<file path="config.mk">
export PLATFORM = asap7
export DESIGN_NAME = lp805x_sfrarb_flat
export DESIGN_NICKNAME = d
export VERILOG_FILES = /design/src/rtl/lp805x_sfrarb_pkg.sv /design/src/rtl/lp805x_sfrarb_if.sv /design/src/rtl/lp805x_sfrarb_pick.sv /design/src/rtl/lp805x_sfrarb.sv /design/src/flat_wrapper.sv
export SDC_FILE = /design/constraint.sdc
export NUM_CORES = 1
export LEC_CHECK = 0
export ABC_AREA = 0
export CAP_MARGIN = 20
export CORE_MARGIN = 1
export CORE_UTILIZATION = 58
export CORNER = TC
export CTS_BUF_LIST = BUFx2_ASAP7_75t_R
export DETAILED_ROUTE_END_ITERATION = 16
export DONT_BUFFER_PORTS = 1
export GPL_TIMING_DRIVEN = 1
export PLACE_DENSITY_LB_ADDON = 0.05
export REMOVE_ABC_BUFFERS = 1
export SYNTH_ARGS = -nofsm -noshare
export SYNTH_HDL_FRONTEND = slang
export SYNTH_SLANG_ARGS = --single-unit
</file>
<file path="constraint.sdc">
# times in ps, capacitances in fF
create_clock -name clk -period 270 [get_ports clk]
set_input_delay 81 -clock clk [delete_from_list [all_inputs] [get_ports clk]]
set_output_delay 81 -clock clk [all_outputs]
set_load 0.5 [all_outputs]
</file>
<file path="src/rtl/lp805x_sfrarb_pkg.sv">
// Shared SFR bus definitions for the lp805x SFR arbiter: field positions,
// bus widths, arbiter state encodings and the request-to-bus encoder.
package lp805x_sfr_defs;

  localparam int SFR_BUS_W = 29;
  localparam int SFR_RSP_W = 9;
  localparam int MAXREQ    = 4;

  localparam int F_WR_ADDR = 21;
  localparam int F_RD_ADDR = 13;
  localparam int F_DATA_IN = 5;
  localparam int F_WR      = 4;
  localparam int F_RD      = 3;
  localparam int F_BIT_IN  = 2;
  localparam int F_WR_BIT  = 1;
  localparam int F_RD_BIT  = 0;

  localparam int RSP_DATA_LSB = 1;
  localparam int RSP_BIT      = 0;

  localparam logic [SFR_BUS_W-1:0] STROBE_MASK = 29'h0000_001B;

  localparam logic [1:0] ST_IDLE  = 2'd0;
  localparam logic [1:0] ST_ISSUE = 2'd1;
  localparam logic [1:0] ST_WAIT  = 2'd2;

  typedef logic [1:0] idx_t;

  typedef struct packed {
    logic       we;
    logic       bitacc;
    logic [7:0] addr;
    logic [7:0] wdata;
  } sfr_req_t;

  // Strobed bus word for one transfer; fields not used by the access stay 0.
  function automatic logic [SFR_BUS_W-1:0] sfr_encode(input sfr_req_t r);
    logic [SFR_BUS_W-1:0] b;
    b = '0;
    if (r.we) begin
      b[F_WR_ADDR +: 8] = r.addr;
      if (r.bitacc) begin
        b[F_BIT_IN] = r.wdata[0];
        b[F_WR_BIT] = 1'b1;
      end else begin
        b[F_DATA_IN +: 8] = r.wdata;
        b[F_WR]           = 1'b1;
      end
    end else begin
      b[F_RD_ADDR +: 8] = r.addr;
      if (r.bitacc) begin
        b[F_RD_BIT] = 1'b1;
      end else begin
        b[F_RD] = 1'b1;
      end
    end
    return b;
  endfunction

endpackage

</file>
<file path="src/rtl/lp805x_sfrarb_if.sv">
// Requester-side bundle of the SFR arbiter: requests in, ack and read data out.
interface lp805x_sfrarb_if #(parameter int NREQ = 2);

  logic [NREQ-1:0]   m_req;
  logic [NREQ-1:0]   m_lock;
  logic [NREQ-1:0]   m_we;
  logic [NREQ-1:0]   m_bit;
  logic [8*NREQ-1:0] m_addr;
  logic [8*NREQ-1:0] m_wdata;
  logic [NREQ-1:0]   m_ack;
  logic [7:0]        m_rdata;
  logic              m_rbit;

  modport master (
    output m_req, m_lock, m_we, m_bit, m_addr, m_wdata,
    input  m_ack, m_rdata, m_rbit
  );

  modport slave (
    input  m_req, m_lock, m_we, m_bit, m_addr, m_wdata,
    output m_ack, m_rdata, m_rbit
  );

endinterface

</file>
<file path="src/rtl/lp805x_sfrarb_pick.sv">
// Combinational winner select: lock owner first, then round-robin from ptr
// or fixed lowest-index priority.
module lp805x_sfrarb_pick
  import lp805x_sfr_defs::*;
#(
  parameter int NREQ = 2,
  parameter bit RR   = 1'b1
) (
  input  logic [MAXREQ-1:0] req,
  input  logic              lock_vld,
  input  idx_t              lock_own,
  input  idx_t              ptr,
  output logic              any,
  output idx_t              win,
  output logic              by_lock
);

  int   idx_s;
  logic found_s;

  // Winner selection with lock override.
  always_comb begin
    any     = |req;
    win     = 2'd0;
    by_lock = 1'b0;
    idx_s   = 0;
    found_s = 1'b0;
    if (lock_vld && req[lock_own]) begin
      win     = lock_own;
      by_lock = 1'b1;
    end else if (RR) begin
      for (int k = 0; k < NREQ; k++) begin
        idx_s = (int'(ptr) + k) % NREQ;
        if (!found_s && req[idx_t'(idx_s)]) begin
          win     = idx_t'(idx_s);
          found_s = 1'b1;
        end else begin
          found_s = found_s;
        end
      end
    end else begin
      for (int k = NREQ - 1; k >= 0; k--) begin
        win = req[idx_t'(k)] ? idx_t'(k) : win;
      end
    end
  end

endmodule

</file>
<file path="src/rtl/lp805x_sfrarb.sv">
// SFR bus arbiter: grants one requester, drives the strobed SFR request bus
// for one cycle and returns write completion or sampled read data with an ack.
module lp805x_sfrarb
  import lp805x_sfr_defs::*;
#(
  parameter int NREQ   = 2,
  parameter int RD_LAT = 1,
  parameter bit RR     = 1'b1
) (
  input  logic                 clk,
  input  logic                 rst_n,
  lp805x_sfrarb_if.slave       req_if,
  output logic [SFR_BUS_W-1:0] sfr_bus,
  input  logic [SFR_RSP_W-1:0] rsp_bus,
  output logic                 busy
);

  logic [MAXREQ-1:0]   req_x, lock_x, we_x, bit_x;
  logic [8*MAXREQ-1:0] addr_x, wdata_x;
  sfr_req_t            sel_s;
  logic                any_s, by_lock_s;
  idx_t                win_s;

  logic [1:0]           state_q, state_d;
  idx_t                 gnt_q, gnt_d;
  idx_t                 ptr_q, ptr_d;
  logic                 we_q, we_d;
  logic                 lock_q, lock_d;
  logic [2:0]           cnt_q, cnt_d;
  logic [SFR_BUS_W-1:0] bus_q, bus_d;
  logic [NREQ-1:0]      ack_q, ack_d;
  logic [7:0]           rdata_q, rdata_d;
  logic                 rbit_q, rbit_d;
  logic                 busy_q, busy_d;

  // Widen request fields to MAXREQ so a 2-bit grant index never runs off the end.
  always_comb begin
    req_x   = '0;
    lock_x  = '0;
    we_x    = '0;
    bit_x   = '0;
    addr_x  = '0;
    wdata_x = '0;
    req_x[NREQ-1:0]     = req_if.m_req;
    lock_x[NREQ-1:0]    = req_if.m_lock;
    we_x[NREQ-1:0]      = req_if.m_we;
    bit_x[NREQ-1:0]     = req_if.m_bit;
    addr_x[8*NREQ-1:0]  = req_if.m_addr;
    wdata_x[8*NREQ-1:0] = req_if.m_wdata;
    sel_s.we     = we_x[win_s];
    sel_s.bitacc = bit_x[win_s];
    sel_s.addr   = addr_x[{win_s, 3'b000} +: 8];
    sel_s.wdata  = wdata_x[{win_s, 3'b000} +: 8];
  end

  lp805x_sfrarb_pick #(
    .NREQ (NREQ),
    .RR   (RR)
  ) u_pick (
    .req      (req_x),
    .lock_vld (lock_q),
    .lock_own (gnt_q),
    .ptr      (ptr_q),
    .any      (any_s),
    .win      (win_s),
    .by_lock  (by_lock_s)
  );

  // Transfer sequencer: grant, strobe cycle, read latency wait, ack.
  always_comb begin
    state_d = state_q;
    gnt_d   = gnt_q;
    ptr_d   = ptr_q;
    we_d    = we_q;
    lock_d  = lock_q;
    cnt_d   = cnt_q;
    bus_d   = bus_q;
    ack_d   = '0;
    rdata_d = rdata_q;
    rbit_d  = rbit_q;
    case (state_q)
      ST_IDLE: begin
        if (any_s) begin
          gnt_d   = win_s;
          we_d    = sel_s.we;
          lock_d  = lock_x[win_s];
          bus_d   = sfr_encode(sel_s);
          state_d = ST_ISSUE;
          if (by_lock_s) begin
            ptr_d = ptr_q;
          end else begin
            ptr_d = (win_s == idx_t'(NREQ - 1)) ? 2'd0 : win_s + 2'd1;
          end
        end else begin
          // An owner that skipped its re-request slot gives the lock up.
          lock_d = 1'b0;
        end
      end
      ST_ISSUE: begin
        bus_d = bus_q & ~STROBE_MASK;
        if (we_q || (RD_LAT == 1)) begin
          ack_d   = {{(NREQ-1){1'b0}}, 1'b1} << gnt_q;
          state_d = ST_IDLE;
          if (!we_q) begin
            rdata_d = rsp_bus[RSP_DATA_LSB +: 8];
            rbit_d  = rsp_bus[RSP_BIT];
          end else begin
            rdata_d = rdata_q;
          end
        end else begin
          cnt_d   = 3'(RD_LAT - 1);
          state_d = ST_WAIT;
        end
      end
      ST_WAIT: begin
        cnt_d = cnt_q - 3'd1;
        if (cnt_d == 3'd0) begin
          rdata_d = rsp_bus[RSP_DATA_LSB +: 8];
          rbit_d  = rsp_bus[RSP_BIT];
          ack_d   = {{(NREQ-1){1'b0}}, 1'b1} << gnt_q;
          state_d = ST_IDLE;
        end else begin
          state_d = ST_WAIT;
        end
      end
      default: begin
        bus_d   = bus_q & ~STROBE_MASK;
        state_d = ST_IDLE;
      end
    endcase
    busy_d = (state_d != ST_IDLE) || lock_d;
  end

  // State and output registers.
  always_ff @(posedge clk or negedge rst_n) begin
    if (!rst_n) begin
      state_q <= ST_IDLE;
      gnt_q   <= 2'd0;
      ptr_q   <= 2'd0;
      we_q    <= 1'b0;
      lock_q  <= 1'b0;
      cnt_q   <= 3'd0;
      bus_q   <= '0;
      ack_q   <= '0;
      rdata_q <= 8'h00;
      rbit_q  <= 1'b0;
      busy_q  <= 1'b0;
    end else begin
      state_q <= state_d;
      gnt_q   <= gnt_d;
      ptr_q   <= ptr_d;
      we_q    <= we_d;
      lock_q  <= lock_d;
      cnt_q   <= cnt_d;
      bus_q   <= bus_d;
      ack_q   <= ack_d;
      rdata_q <= rdata_d;
      rbit_q  <= rbit_d;
      busy_q  <= busy_d;
    end
  end

  assign req_if.m_ack   = ack_q;
  assign req_if.m_rdata = rdata_q;
  assign req_if.m_rbit  = rbit_q;
  assign sfr_bus        = bus_q;
  assign busy           = busy_q;

endmodule
</file>
<file path="src/flat_wrapper.sv">
// flat-port wrapper written by rule: the top's interface ports become plain ports
module lp805x_sfrarb_flat import lp805x_sfr_defs::*;
#(
  parameter int NREQ   = 2,
  parameter int RD_LAT = 1,
  parameter bit RR     = 1'b1
)
  (clk, rst_n, sfr_bus, rsp_bus, busy, req_if_m_req, req_if_m_lock, req_if_m_we, req_if_m_bit, req_if_m_addr, req_if_m_wdata, req_if_m_ack, req_if_m_rdata, req_if_m_rbit);
  lp805x_sfrarb_if #(.NREQ(NREQ)) req_if_i ();
  input  logic clk;
  input  logic rst_n;
  output logic [SFR_BUS_W-1:0] sfr_bus;
  input  logic [SFR_RSP_W-1:0] rsp_bus;
  output logic busy;
  input wire logic [$bits(req_if_i.m_req)-1:0] req_if_m_req;
  input wire logic [$bits(req_if_i.m_lock)-1:0] req_if_m_lock;
  input wire logic [$bits(req_if_i.m_we)-1:0] req_if_m_we;
  input wire logic [$bits(req_if_i.m_bit)-1:0] req_if_m_bit;
  input wire logic [$bits(req_if_i.m_addr)-1:0] req_if_m_addr;
  input wire logic [$bits(req_if_i.m_wdata)-1:0] req_if_m_wdata;
  output wire logic [$bits(req_if_i.m_ack)-1:0] req_if_m_ack;
  output wire logic [$bits(req_if_i.m_rdata)-1:0] req_if_m_rdata;
  output wire logic [$bits(req_if_i.m_rbit)-1:0] req_if_m_rbit;
  assign req_if_i.m_req = req_if_m_req;
  assign req_if_i.m_lock = req_if_m_lock;
  assign req_if_i.m_we = req_if_m_we;
  assign req_if_i.m_bit = req_if_m_bit;
  assign req_if_i.m_addr = req_if_m_addr;
  assign req_if_i.m_wdata = req_if_m_wdata;
  assign req_if_m_ack = req_if_i.m_ack;
  assign req_if_m_rdata = req_if_i.m_rdata;
  assign req_if_m_rbit = req_if_i.m_rbit;
  lp805x_sfrarb #(.NREQ(NREQ), .RD_LAT(RD_LAT), .RR(RR)) u_core (.clk(clk), .rst_n(rst_n), .req_if(req_if_i), .sfr_bus(sfr_bus), .rsp_bus(rsp_bus), .busy(busy));
endmodule
</file>
# --- Word level (Yosys, flattened, before mapping) ---
# Index checks and enable logic that the tools add are counted.
word_totals:
  ff_bits: 51
  latchBits: 0
  mem_bits_rw: 0
  romBits: 0
  input_bits: 51
  out_inout_bits: 41
  word_cells: 89
  memories: 0
op_classes:
  n_addsub: 3
  mul: 0
  n_div: 0
  magnitude_cmp: 4
  n_eq_ne: 6
  shifts: 3
  mux: 44
  bitwise: 3
  reduce_logical: 14
op_table:
  columns: ["cell", "n"]
  rows:
  - ["$shiftx A32 B6 Y8", 2]
  - ["$pmux W29 S2", 1]
  - ["$mux W8", 4]
  - ["$mux W29", 1]
  - ["$mux W1", 20]
  - ["$mux W9", 2]
  - ["$pmux W8 S2", 1]
  - ["$mux W2", 7]
  - ["$bmux W1 S2", 5]
  - ["$lt A2 B3 Y1 const B", 3]
  - ["$reduce_and A3 Y1", 3]
  - ["$pmux W2 S2", 2]
  - ["$eq A2 B1 Y1 const B", 2]
  - ["$ne A2 B1 Y1 const B", 2]
  - ["$reduce_and A2 Y1", 2]
  - ["$reduce_bool A2 Y1", 2]
  - ["$logic_not A3 Y1", 1]
  - ["$lt A1 B3 Y1 const B", 1]
  - ["$sub A3 B1 Y3 const B", 1]
  - ["$add A1 B1 Y1 const B", 2]
  - ["$eq A2 B2 Y1 const B", 1]
  - ["$logic_and A1 B1 Y1", 2]
  - ["$logic_not A2 Y1", 1]
  - ["$ne A2 B2 Y1 const B", 1]
  - ["other kinds (7)", 8]

# --- Depth between registers and ports, before layout ---
# Gate-level depths: netlist (run 1).
logic_depth:
  depth_word: 14
  depth_mapped: 8

# --- Hierarchy ---
# From an unflattened synthesis (run 1), not the netlist that was laid out.
unflattened:
  hier_cells: 262
  area_unflattened_um2: 37.952
modules_own_cells:
  columns: ["module", "instances", "cells_each", "area_per_inst_um2", "seq_area_each_um2"]
  rows:
  - ["lp805x_sfrarb", 1, 247, 36.610, 19.712]
  - ["lp805x_sfrarb_pick", 1, 15, 1.341, 0.000]

# --- Least setup slack after synthesis (run 1) ---
# Ideal clock, no wire load.
synth_timing:
  kind: "reg-to-reg"
  startpoint: "reg u_core.lock_q"
  endpoint: "reg u_core.bus_q[2] (netlist: u_core.sfr_bus[2])"
  setup_time_ps: 19.0
  arrival_time_ps: 248.6
  required_time_ps: 251.0
  path_slack_ps: 2.4
  path_stages_with_launch: 8
  synth_period_minus_slack_ps: 267.6
  path_cell_list: "DFFASRHQNx1 -> NAND2x1 -> OA21x2 -> BUFx6f -> BUFx6f -> OA21x2 -> AND4x1 -> OA31x2"
synth_between:
  elab_chain_cells: 8
  elab_cells_between_ends: 11
  classes_between: "shift (1); mux (9); reduce/logical (1)"
synth_rtl:
  columns: ["item", "line", "source"]
  rows:
  - ["from (decl)", "lp805x_sfrarb.sv:28", "logic lock_q, lock_d;"]
  - ["from (signal assigned)", "lp805x_sfrarb.sv:153", "lock_q <= lock_d;"]
  - ["$logic_and A1 B1 Y1 (*)", "lp805x_sfrarb_pick.sv:28", "if (lock_vld && req[lock_own]) begin"]
  - ["$mux W2 (*)", "lp805x_sfrarb_pick.sv:28", null]
  - ["branches (longest 3 deep; another with $shiftx A32 B6 Y8)", null, null]
  - ["$mux W2 (*)", "lp805x_sfrarb_pkg.sv:40", "if (r.we) begin"]
  - ["$mux W29 (*)", "lp805x_sfrarb.sv:83", "if (any_s) begin"]
  - ["$pmux W29 S2 (*)", "lp805x_sfrarb.sv:81", "case (state_q)"]
  - ["to (signal assigned)", "lp805x_sfrarb.sv:155", "bus_q <= bus_d;"]
  - ["to (decl)", "lp805x_sfrarb.sv:30", "logic [SFR_BUS_W-1:0] bus_q, bus_d;"]
# Mark *: on every way between the ends. The select of a mux whose other input is x is not followed.
# A chain may end at the register's enable or synchronous reset.

# --- Final worst setup path (run 1) ---
layout_timing:
  startpoint: "reg u_core.lock_q"
  endpoint: "reg u_core.bus_q[18] (netlist: u_core.sfr_bus[18])"
layout_between:
  elab_chain_cells: 7
  elab_cells_between_ends: 8
  classes_between: "shift (1); mux (6); reduce/logical (1)"
layout_rtl:
  columns: ["item", "line"]
  rows:
  - ["$logic_and A1 B1 Y1 (*)", "lp805x_sfrarb_pick.sv:28"]
  - ["$mux W2 (*)", "lp805x_sfrarb_pick.sv:28"]
  - ["branches (longest 2 deep; another with $shiftx A32 B6 Y8)", null]
  - ["$mux W8 (*)", "lp805x_sfrarb_pkg.sv:40"]
  - ["$mux W29 (*)", "lp805x_sfrarb.sv:83"]
  - ["$pmux W29 S2 (*)", "lp805x_sfrarb.sv:81"]
# Marked as above.

==> summary.md, run 1 <==
| Metric | Value |
|---|---|
| Final nets | `356` |
| Largest net degree at the start of global routing | `51` |
| Syn Area/Cell | `0.150 sq um` |
| Worst-Skew Late Latency | `56 ps` |
| Die ar. | `99.4 sq um` |
| CTS tree | `done` |
| Commonest cells after routing, fill and taps aside | `DFFASRHQNx1, TIEHIx1, INVx1` |
| Via count | `2,566` |
| Vias in the first global route | `2,338` |
| Detail Route M4 WL | `123 um` |
| Worst-margin pin slew | `209 ps` |
| Register area share after synthesis | `51.5%` |
| Cell variety after synth | `31` |
| IO Pins | `92` |
| Global-route wire length before repair | `1120 um` |
| Max stage delay on crit path | `76 ps` |
| Drt initial violations | `122` |
| Area growth, synth to finish | `12.6%` |
| Total grt overflow | `0` |
| Row count | `29` |
| Worst Setup Start Kind | `register` |
| Ant diodes | `0` |
| CP Cell Sequence | `BUFx3 -> OA21x2 -> OA211x2 -> AOI211x1 -> BUFx3 -> AO22x2` |
| Sink Count | `50` |
| Critical path's slowest cell | `DFFASRHQNx1` |
| Fmax | `3810 MHz` |
| DP Wirelength | `546 um` |
| Die Wd | `9.97 um` |
| Drt wl/cell | `2.05 um` |
| Power per cell area | `13,700 nW/um^2` |
| Crit path DAT | `305 ps` |
| Num CTS Buffers | `5` |
| Worst hold slack | `17.9 ps` |
| Drt first pass iters | `4` |
| Simple-gate portion of the synthesized area | `7.28%` |
| Compound-Gate Fraction of Synth Area | `29.3%` |
| Status | `finished clean` |
| Total GRT Usage | `8.91%` |
| Max-slew violations | `0` |
| Post-Syn Area | `36.8 sq um` |
| Final min period | `263 ps` |
| Setup Skew | `5.89 ps` |
| Final GP Congestion | `0.514` |
| Max capacitance violation total | `0` |
| Number of I/O port buffers | `0` |
| Root Buffer | `BUFx2` |
| CP Max Fanout | `8` |
| M3 wire len | `312 um` |
| Worst-path clk slew | `45 ps` |
| Yosys Warn Count | `1` |
| Htree depth | `2` |
| Clock Path Buffers | `2` |
| Initial core utilization | `59.3%` |
| Cell count after synthesis | `245` |
| FF-to-FF setup slack | `7 ps` |
| Top FF cell, synth | `DFFASRHQNx1` |
| Die Span Y | `9.97 um` |
| Post-DRT Antenna Nets | `0` |
| Worst Path Required | `312 ps` |
| Final setup violation count | `0` |
| WL final | `748 um` |
| Hold Violations, Final | `0` |
| DRC | `0` |
| Asr flop ratio synth | `100%` |
| FF+latch count, synth | `50` |
| Fraction of layout cells with a size suffix above 1 | `29.1%` |
| WS Path Type | `register to register` |
| Total negative slack | `0 ps` |
| Worst rel slew slack | `34.7%` |
| Largest family of logic cells by synthesized area | `compound AO/OA/AOI/OAI gates` |
| M2 WL | `242 um` |
| Area of the core | `62.2 sq um` |
| RSZ-0062 raised after global routing | `no` |
| Worst VDD drop | `0.00290 V` |
| Placed cell area | `40.1 sq um` |
| Worst hold path class | `input pin to register` |
| Post-route cell area | `41.5 sq um` |
| XOR/XNOR Fraction of Synth Area | `1.31%` |
| Power, Total | `0.570 mW` |
| Setup crit end kind | `register` |
| Leakage | `24.7 nW` |
| Most Frequent Cell on Critical Path | `BUFx3` |
| Via/cell ratio | `7.05` |
| Post-synthesis adder-cell area fraction | `0%` |
| Final period util | `97.3%` |
## final timing paths
check	endpoint	start	cells past startpoint
worst max-delay path	u_core.sfr_bus[18]	u_core.lock_q	6
worst min-delay path	u_core.req_if.m_rdata[6]	rsp_bus[7]	1
worst max register to register	u_core.sfr_bus[18]	u_core.lock_q	6
worst min register to register	u_core.we_q	u_core.we_q	1
max in group asynchronous	u_core.state_q[0]	rst_n	1
min in group asynchronous	u_core.sfr_bus[16]	rst_n	1
## kinds of logic (layout without fill, tap and decap cells)
kind of cell,count (synthesis),after routing
AO/OA/AOI/OAI,95,97
flip-flops,50,50
other,1,50
XOR/XNOR,3,3
AND/OR/NAND/NOR,30,30
buffers and inverters,66,76
## state kept, by name (all words and copies together) (netlist names)
name,cells
u_core.lock_q,1
u_core.state_q,2
u_core.gnt_q,1
u_core.cnt_q,3
u_core.sfr_bus,29
u_core.we_q,1
u_core.req_if.m_ack,2
u_core.req_if.m_rdata,8
u_core.req_if.m_rbit,1
u_core.ptr_q,1
u_core.busy,1
## critical path: cells and delay by family (launching register included)
kind	cells	cell delay, ps
buffers and inverters	2	60
AOI/OAI and AO/OA	4	112
DFF	1	76
## per-stage QoR
step	util, %	setup slack, ps	cells
2_1_floorplan	-	-104	278
3_3_place_gp	64.6	4.82	348
3_5_place_dp	64.6	2.25	348
4_1_cts	65.9	-1.28	359
5_1_grt	66.7	0.547	364
6_report	66.7	7.34	364
## metal layers
metal | GRT usage (%) | vias to the layer above
M5 | 4.88 | 2
M3 | 15.3 | 228
M2 | 20.4 | 1352
M7 | 0 | -
M1 | - | 917
M4 | 3.94 | 67
M6 | 0 | 0
## power breakdown
group          total (mW)  switching [mW]  internal [mW]
sequential          0.261          0.0248          0.236
clock              0.0910          0.0678         0.0232
combinational       0.218           0.112          0.106
total               0.570           0.205          0.365
## cells in the mapped netlist (3+ instances only)
cell,instances,share of area (%)
NOR2x1,11,2.6
BUFx6f,5,2.0
OA211x2,20,6.3
AO22x2,16,6.3
INVx1,46,5.5
OA21x2,6,1.7
AO32x1,12,3.8
NAND2x1,4,0.95
DFFASRHQNx1,50,51
BUFx2,8,1.6
INVx2,4,0.63
XNOR2x2,3,1.3
AND2x2,7,1.7
AO21x1,32,7.6
## final cells by class
cell class | instances | area, sq um
tie cells | 50 | 2.19
flip-flops and latches | 50 | 19.0
clock buffers | 5 | 0.365
multi-input cells | 130 | 14.2
repair buffers | 18 | 1.62
fillers | 363 | 20.7
well taps | 58 | 1.69
inverters | 50 | 2.25
clock inverters | 3 | 0.204
## repair_timing
item                                    in CTS  in global routing
hold buffers                                 1                  0
cloned                                       0                  2
endpoints found under the setup margin       9                 18
endpoints found under the hold margin       50                  0
pin swaps                                    0                  4
resized for setup                            0                  1
setup buffers                                2                  3
No activity file was read; power rests on OpenSTA's default activity.
==> run 2: changes to the inputs <==
==> constraint.sdc (replaced) <==
# times in ps, capacitances in fF
create_clock -name clk -period 230 [get_ports clk]
set_input_delay 69 -clock clk [delete_from_list [all_inputs] [get_ports clk]]
set_output_delay 69 -clock clk [all_outputs]
set_load 0.5 [all_outputs]
==> run 2 against run 1 <==
The run now ends with setup timing unresolved; first-iteration DRC count shrank 64%; combinational power grew 28%; die area is the same; sequential power grew 17%; critical path type unchanged; critical endpoint is now u_core.sfr_bus[2]; sequential share of layout area shrank 2.3 points.
==> summary.md, run 2 (synthesis gave the netlist of run 1 again) <==
| Metric | Value |
|---|---|
| Status | `complete, but fails checks (was finished clean)` |
| Failing checks | `setup timing` |
| FF-to-FF setup slack | `-22 ps (was 7 ps)` |
| Row count | `29 (unchanged)` |
| CTS tree | `done (unchanged)` |
| Area growth, synth to finish | `18.6% (was 12.6%)` |
| Global-route wire length before repair | `1110 um (was 1120 um)` |
| Fillers | `322 (was 363)` |
| Worst Path Required | `272 ps (was 312 ps)` |
| Final setup violation count | `41 (was 0)` |
| Power share of the clock group | `16.2% (was 16.0%)` |
| WS Path Type | `register to register (unchanged)` |
| Total GRT Usage | `8.85% (was 8.91%)` |
| Worst rel slew slack | `30.2% (was 34.7%)` |
| Setup crit end kind | `register (unchanged)` |
| DP Wirelength | `538 um (was 546 um)` |
| Die Span Y | `9.97 um (unchanged)` |
| Commonest cells after routing, fill and taps aside | `DFFASRHQNx1, TIEHIx1, INVx1 (unchanged)` |
| Drt wl/cell | `1.95 um (was 2.05 um)` |
| WL final | `750 um (was 748 um)` |
| Power per cell area | `16,000 nW/um^2 (was 13,700 nW/um^2)` |
| Sink Count | `50 (unchanged)` |
| IO Pins | `92 (unchanged)` |
| Ant diodes | `0 (unchanged)` |
| Drt first pass iters | `4 (unchanged)` |
| Die ar. | `99.4 sq um (unchanged)` |
| Root Buffer | `BUFx2 (unchanged)` |
| Max capacitance violation total | `0 (unchanged)` |
| Fraction of layout cells with a size suffix above 1 | `34.0% (was 29.1%)` |
| Via count | `2,660 (was 2,566)` |
| Final nets | `376 (was 356)` |
| Max reg flops | `29 (unchanged)` |
| Initial core utilization | `59.3% (unchanged)` |
| Final period util | `110% (was 97.3%)` |
| Crit path launch | `u_core.ptr_q[0] (was u_core.lock_q)` |
| Number of I/O port buffers | `0 (unchanged)` |
| Num CTS Buffers | `5 (unchanged)` |
| Final min period | `252 ps (was 263 ps)` |
| Power, Total | `0.698 mW (was 0.570 mW)` |
| Register-to-Register Path Depth | `6 (unchanged)` |
| RSZ-0062 raised after global routing | `yes (was no)` |
| Worst VDD drop | `0.00404 V (was 0.00290 V)` |
| Clock Path Buffers | `2 (unchanged)` |
| Post-DRT Antenna Nets | `0 (unchanged)` |
| Htree depth | `2 (unchanged)` |
| Max-slew violations | `0 (unchanged)` |
| Sw power | `0.251 mW (was 0.205 mW)` |
| Pre-CTS setup slack | `-29.5 ps (was 2.25 ps)` |
| Worst setup margin | `-22.3 ps (was 7.34 ps)` |
| Area of the core | `62.2 sq um (unchanged)` |
| Worst R2R End | `u_core.sfr_bus[2] (was u_core.sfr_bus[18])` |
| Fmax | `3960 MHz (was 3810 MHz)` |
| Worst hold path class | `input pin to register (unchanged)` |
| Placed Cells | `360 (was 348)` |
| Leakage | `28.7 nW (was 24.7 nW)` |
| Worst-path clk slew | `48 ps (was 45 ps)` |
| Die Wd | `9.97 um (unchanged)` |
| Total grt overflow | `0 (unchanged)` |
| RR Startpoint | `u_core.ptr_q[0] (was u_core.lock_q)` |
| Layout Utilization | `70.3% (was 66.7%)` |
| Worst-margin pin slew | `223 ps (was 209 ps)` |
| Non-filler cells, final | `384 (was 364)` |
| Drt initial violations | `44 (was 122)` |
| Hold Violations, Final | `0 (unchanged)` |
| Crit path DAT | `295 ps (was 305 ps)` |
| Final GP Congestion | `0.516 (was 0.514)` |
| Sequential share of power | `43.9% (was 45.8%)` |
| Via/cell ratio | `6.93 (was 7.05)` |
| Combinational Power Share | `39.9% (was 38.2%)` |
| Worst-Skew Late Latency | `59 ps (was 56 ps)` |
| Internal | `0.447 mW (was 0.365 mW)` |
| Largest net degree at the start of global routing | `51 (unchanged)` |
| Worst hold slack | `4.43 ps (was 17.9 ps)` |
| Setup Skew | `6.99 ps (was 5.89 ps)` |
| Sw Share | `36.0% (about the same)` |
| Setup crit end | `u_core.sfr_bus[2] (was u_core.sfr_bus[18])` |
| DRC | `0 (unchanged)` |
| CP Max Fanout | `18 (was 8)` |
| Vias in the first global route | `2,428 (was 2,338)` |
| Worst Setup Start Kind | `register (unchanged)` |
==> run 2: stage by stage <==
stage / area (sq um) / setup TNS [ps]
after floorplan: 37.3 / -2843
after global placement: 41.4 / -439
after detailed placement: 41.4 / -484
after CTS: 42.9 / -472
after global routing: 43.7 / -752
final: 43.7 / -530
==> run 2: cell type report <==
type | instances | area, sq um | area share [%]
sequential | 50 | 19.0 | 43.4
inverter | 50 | 2.26 | 5.17
timing repair buffer | 38 | 3.76 | 8.61
clock inverter | 3 | 0.248 | 0.567
clock buffer | 5 | 0.365 | 0.834
multi-input combinational | 130 | 14.2 | 32.6
tap | 58 | 1.69 | 3.87
tie | 50 | 2.19 | 5.01
==> run 2: timing repair <==
action / CTS / global route
pin swaps: 25 / 4
endpoints found under the setup margin: 33 / 42
hold endpoints to repair: 50 / 3
gates resized for setup: 3 / 9
cloned: 2 / 4
hold buffers: 1 / 3
setup buffers: 5 / 1
==> run 2: how the worst min path moves through the flow <==
stage | cells past startpoint | start | to
after floorplan | 0 | rst_n | u_core.busy
after global placement | 0 | rst_n | u_core.sfr_bus[23]
after detailed placement | 0 | rst_n | u_core.sfr_bus[15]
after CTS | 1 | rsp_bus[7] | u_core.req_if.m_rdata[6]
after global routing | 1 | rsp_bus[3] | u_core.req_if.m_rdata[2]
final | 1 | rsp_bus[3] | u_core.req_if.m_rdata[2]
==> run 2: power groups by stage <==
stage | Clock (mW) | Sequential (mW) | Combinational (mW)
floorplan | 0 | 0.313 | 0.190
global placement | 0 | 0.313 | 0.249
detailed placement | 0 | 0.314 | 0.251
CTS | 0.114 | 0.306 | 0.269
global route | 0.121 | 0.309 | 0.292
finish | 0.113 | 0.306 | 0.278
==> run 2: worst max-delay path: stages (launching register included) <==
cell and delay, ps:
DFFASRHQNx1 73, NAND2x1 23, OA21x2 29, BUFx6f 24, OA21x2 26, AND4x1 33
OA31x2 27
==> run 2: per-layer routing <==
metal | global-route usage, % | wire [um] | vias up
M5 | 4.33 | 61 | 0
M2 | 19.2 | 238 | 1400
M3 | 16.1 | 315 | 242
M4 | 4.31 | 134 | 61
M1 | - | - | 957
M7 | 0 | 0 | -
M6 | 0 | 0 | 0
==> run 3: changes to the inputs <==
--- a/config.mk
+++ b/config.mk
@@ -15,7 +15,9 @@
 export DONT_BUFFER_PORTS = 1
 export GPL_TIMING_DRIVEN = 1
 export PLACE_DENSITY_LB_ADDON = 0.05
+export RECOVER_POWER = 50
 export REMOVE_ABC_BUFFERS = 1
 export SYNTH_ARGS = -nofsm -noshare
 export SYNTH_HDL_FRONTEND = slang
 export SYNTH_SLANG_ARGS = --single-unit
+export TNS_END_PERCENT = 1
==> constraint.sdc (replaced) <==
# times in ps, capacitances in fF
create_clock -name clk -period 220 [get_ports clk]
set_input_delay 66 -clock clk [delete_from_list [all_inputs] [get_ports clk]]
set_output_delay 66 -clock clk [all_outputs]
set_load 0.5 [all_outputs]
==> run 3 against run 2 <==
Maximum frequency fell by 1.7%; core utilization fell by 0.094 points; total power rose by 3.5%; largest cell class unchanged; the run still ends with setup timing unresolved; flip-flop and latch count did not move; wire length rose by 1.3%; largest power group unchanged.
==> summary.md, run 3 (synthesis gave the netlist of run 1 again) <==
| Metric | Value |
|---|---|
| Layout Utilization | `70.2% (was 70.3%)` |
| Final nets | `376 (unchanged)` |
| Failing checks | `setup timing (unchanged)` |
| Setup crit end kind | `register (unchanged)` |
| Max reg flops | `29 (unchanged)` |
| Root Buffer | `BUFx2 (unchanged)` |
| Worst hold path class | `input pin to register (unchanged)` |
| Row count | `29 (unchanged)` |
| Vias in the first global route | `2,459 (was 2,428)` |
| Worst Setup Start Kind | `register (unchanged)` |
| Die ar. | `99.4 sq um (unchanged)` |
| DP Wirelength | `567 um (was 538 um)` |
| Leakage | `27.9 nW (was 28.7 nW)` |
| Clock Path Buffers | `2 (unchanged)` |
| CP Max Fanout | `8 (was 18)` |
| Hold_sp | `rsp_bus[0] (was rsp_bus[3])` |
| Num CTS Buffers | `5 (unchanged)` |
| RR Startpoint | `u_core.lock_q (was u_core.ptr_q[0])` |
| Ant diodes | `0 (unchanged)` |
| Fillers | `319 (was 322)` |
| Number of I/O port buffers | `0 (unchanged)` |
| Via/cell ratio | `6.86 (was 6.93)` |
| Die Wd | `9.97 um (unchanged)` |
| Worst-path clk slew | `44 ps (was 48 ps)` |
| CTS tree | `done (unchanged)` |
| Total GRT Usage | `9.33% (was 8.85%)` |
| Max capacitance violation total | `0 (unchanged)` |
| Drt initial violations | `66 (was 44)` |
| Hold path cells | `1 (unchanged)` |
| Power, Total | `0.722 mW (was 0.698 mW)` |
| Total grt overflow | `0 (unchanged)` |
| Htree depth | `2 (unchanged)` |
| RSZ-0062 raised after global routing | `yes (unchanged)` |
| Die Span Y | `9.97 um (unchanged)` |
| Worst-Skew Late Latency | `58 ps (was 59 ps)` |
| Max-slew violations | `0 (unchanged)` |
| Worst rel slew slack | `34.9% (was 30.2%)` |
| Worst setup margin | `-36.7 ps (was -22.3 ps)` |
| Post-DRT Antenna Nets | `0 (unchanged)` |
| FF-to-FF setup slack | `-37 ps (was -22 ps)` |
| Power per cell area | `16,500 nW/um^2 (was 16,000 nW/um^2)` |
| Multi-input logic area | `14.4 sq um (was 14.2 sq um)` |
| Area growth, synth to finish | `18.5% (was 18.6%)` |
| Crit path DAT | `298 ps (was 295 ps)` |
| Register-to-Register Path Depth | `6 (unchanged)` |
| Status | `complete, but fails checks (unchanged)` |
| Register cell area after layout | `19.0 sq um (unchanged)` |
| Hold Violations, Final | `0 (unchanged)` |
| Commonest cells after routing, fill and taps aside | `DFFASRHQNx1, TIEHIx1, INVx1 (unchanged)` |
| WL final | `760 um (was 750 um)` |
| Fmax | `3900 MHz (was 3960 MHz)` |
| Largest net degree at the start of global routing | `51 (unchanged)` |
| Area of the core | `62.2 sq um (unchanged)` |
| Initial core utilization | `59.3% (unchanged)` |
| Setup Skew | `6.71 ps (was 6.99 ps)` |
| Worst VDD drop | `0.00383 V (was 0.00404 V)` |
| IO Pins | `92 (unchanged)` |
| Sink Count | `50 (unchanged)` |
| Max stage delay on crit path | `72 ps (was 73 ps)` |
| Fraction of layout cells with a size suffix above 1 | `34.0% (unchanged)` |
| Final min period | `257 ps (was 252 ps)` |
| Final period util | `117% (was 110%)` |
| Total negative slack | `-1024 ps (was -530 ps)` |
| Via count | `2,634 (was 2,660)` |
| Global-route wire length before repair | `1170 um (was 1110 um)` |
| CP Cell Sequence | `BUFx3 -> OA21x2 -> OA211x2 -> AOI211x1 -> BUFx6f -> AO22x2 (was NAND2x1 -> OA21x2 -> BUFx6f -> OA21x2 -> AND4x1 -> OA31x2)` |
| Drt wl/cell | `1.98 um (was 1.95 um)` |
| Critical path's slowest cell | `DFFASRHQNx1 (unchanged)` |
| Worst-margin pin slew | `208 ps (was 223 ps)` |
| Final GP Congestion | `0.517 (was 0.516)` |
| Drt first pass iters | `3 (was 4)` |
| Worst Path Required | `262 ps (was 272 ps)` |
| Worst R2R End | `u_core.sfr_bus[19] (was u_core.sfr_bus[2])` |
| Final setup violation count | `41 (unchanged)` |
| DRC | `0 (unchanged)` |
| Hold path endpoint | `u_core.req_if.m_rbit (was u_core.req_if.m_rdata[2])` |
| WS Path Type | `register to register (unchanged)` |
run 3: timing repair:
action                                  4_1_cts  5_1_grt
resized for setup                             4        1
hold buffers                                  1        7
hold endpoints to repair                     50        7
endpoints found under the setup margin       42       44
pin swaps                                    19        4
setup buffers                                 4        1
cloned                                        2        0
run 3: layout make-up:
class | count | area share [%]
multi-input cells | 130 | 33.0
well taps | 58 | 3.88
tie cells | 50 | 5.01
clock buffers | 5 | 0.835
flip-flops and latches | 50 | 43.4
inverters | 50 | 5.18
clock inverters | 3 | 0.468
repair buffers | 38 | 8.22
run 3: power breakdown:
part	switching [mW]	internal [mW]
Clock	0.0836	0.0284
Combinational	0.144	0.145
Sequential	0.0303	0.290
run 3: worst max-delay path, delay by kind of cell (launching register included):
kind / cells / cell delay (ps)
flops: 1 / 72
buf+inv: 2 / 55
compound gates: 4 / 113
run 3: worst max path at each step:
stage,from,slack [ps],end
6_report,u_core.lock_q,-37,u_core.sfr_bus[19]
5_1_grt,u_core.lock_q,-40,u_core.sfr_bus[13]
4_1_cts,u_core.lock_q,-35,u_core.sfr_bus[19]
3_5_place_dp,u_core.ptr_q[0],-39,u_core.sfr_bus[3]
3_3_place_gp,u_core.ptr_q[0],-37,u_core.sfr_bus[3]
2_1_floorplan,req_if_m_req[0],-139,u_core.sfr_bus[3]
run 3: routing by layer:
layer | wire length, um | part of all wire (%) | track usage (%) | vias up
M2 | 245 | 32 | 20.2 | 1413
M3 | 322 | 42 | 17.0 | 203
M7 | 0 | 0 | 0 | -
M1 | - | - | - | 957
M6 | 0 | 0 | 0 | 0
M4 | 123 | 16 | 4.40 | 61
M5 | 68 | 8.9 | 4.76 | 0
run 3: per-stage QoR:
step / setup slack [ps] / cell area, sq um / cells / hold WS (ps)
after detailed placement: -39.0 / 41.5 / 361 / 45.5
after floorplan: -139 / 37.3 / 278 / 44.8
after global placement: -37.0 / 41.5 / 361 / 45.6
final: -36.7 / 43.6 / 384 / 4.17
after CTS: -35.0 / 43.0 / 376 / 1.60
after global routing: -40.0 / 43.6 / 384 / 1.20
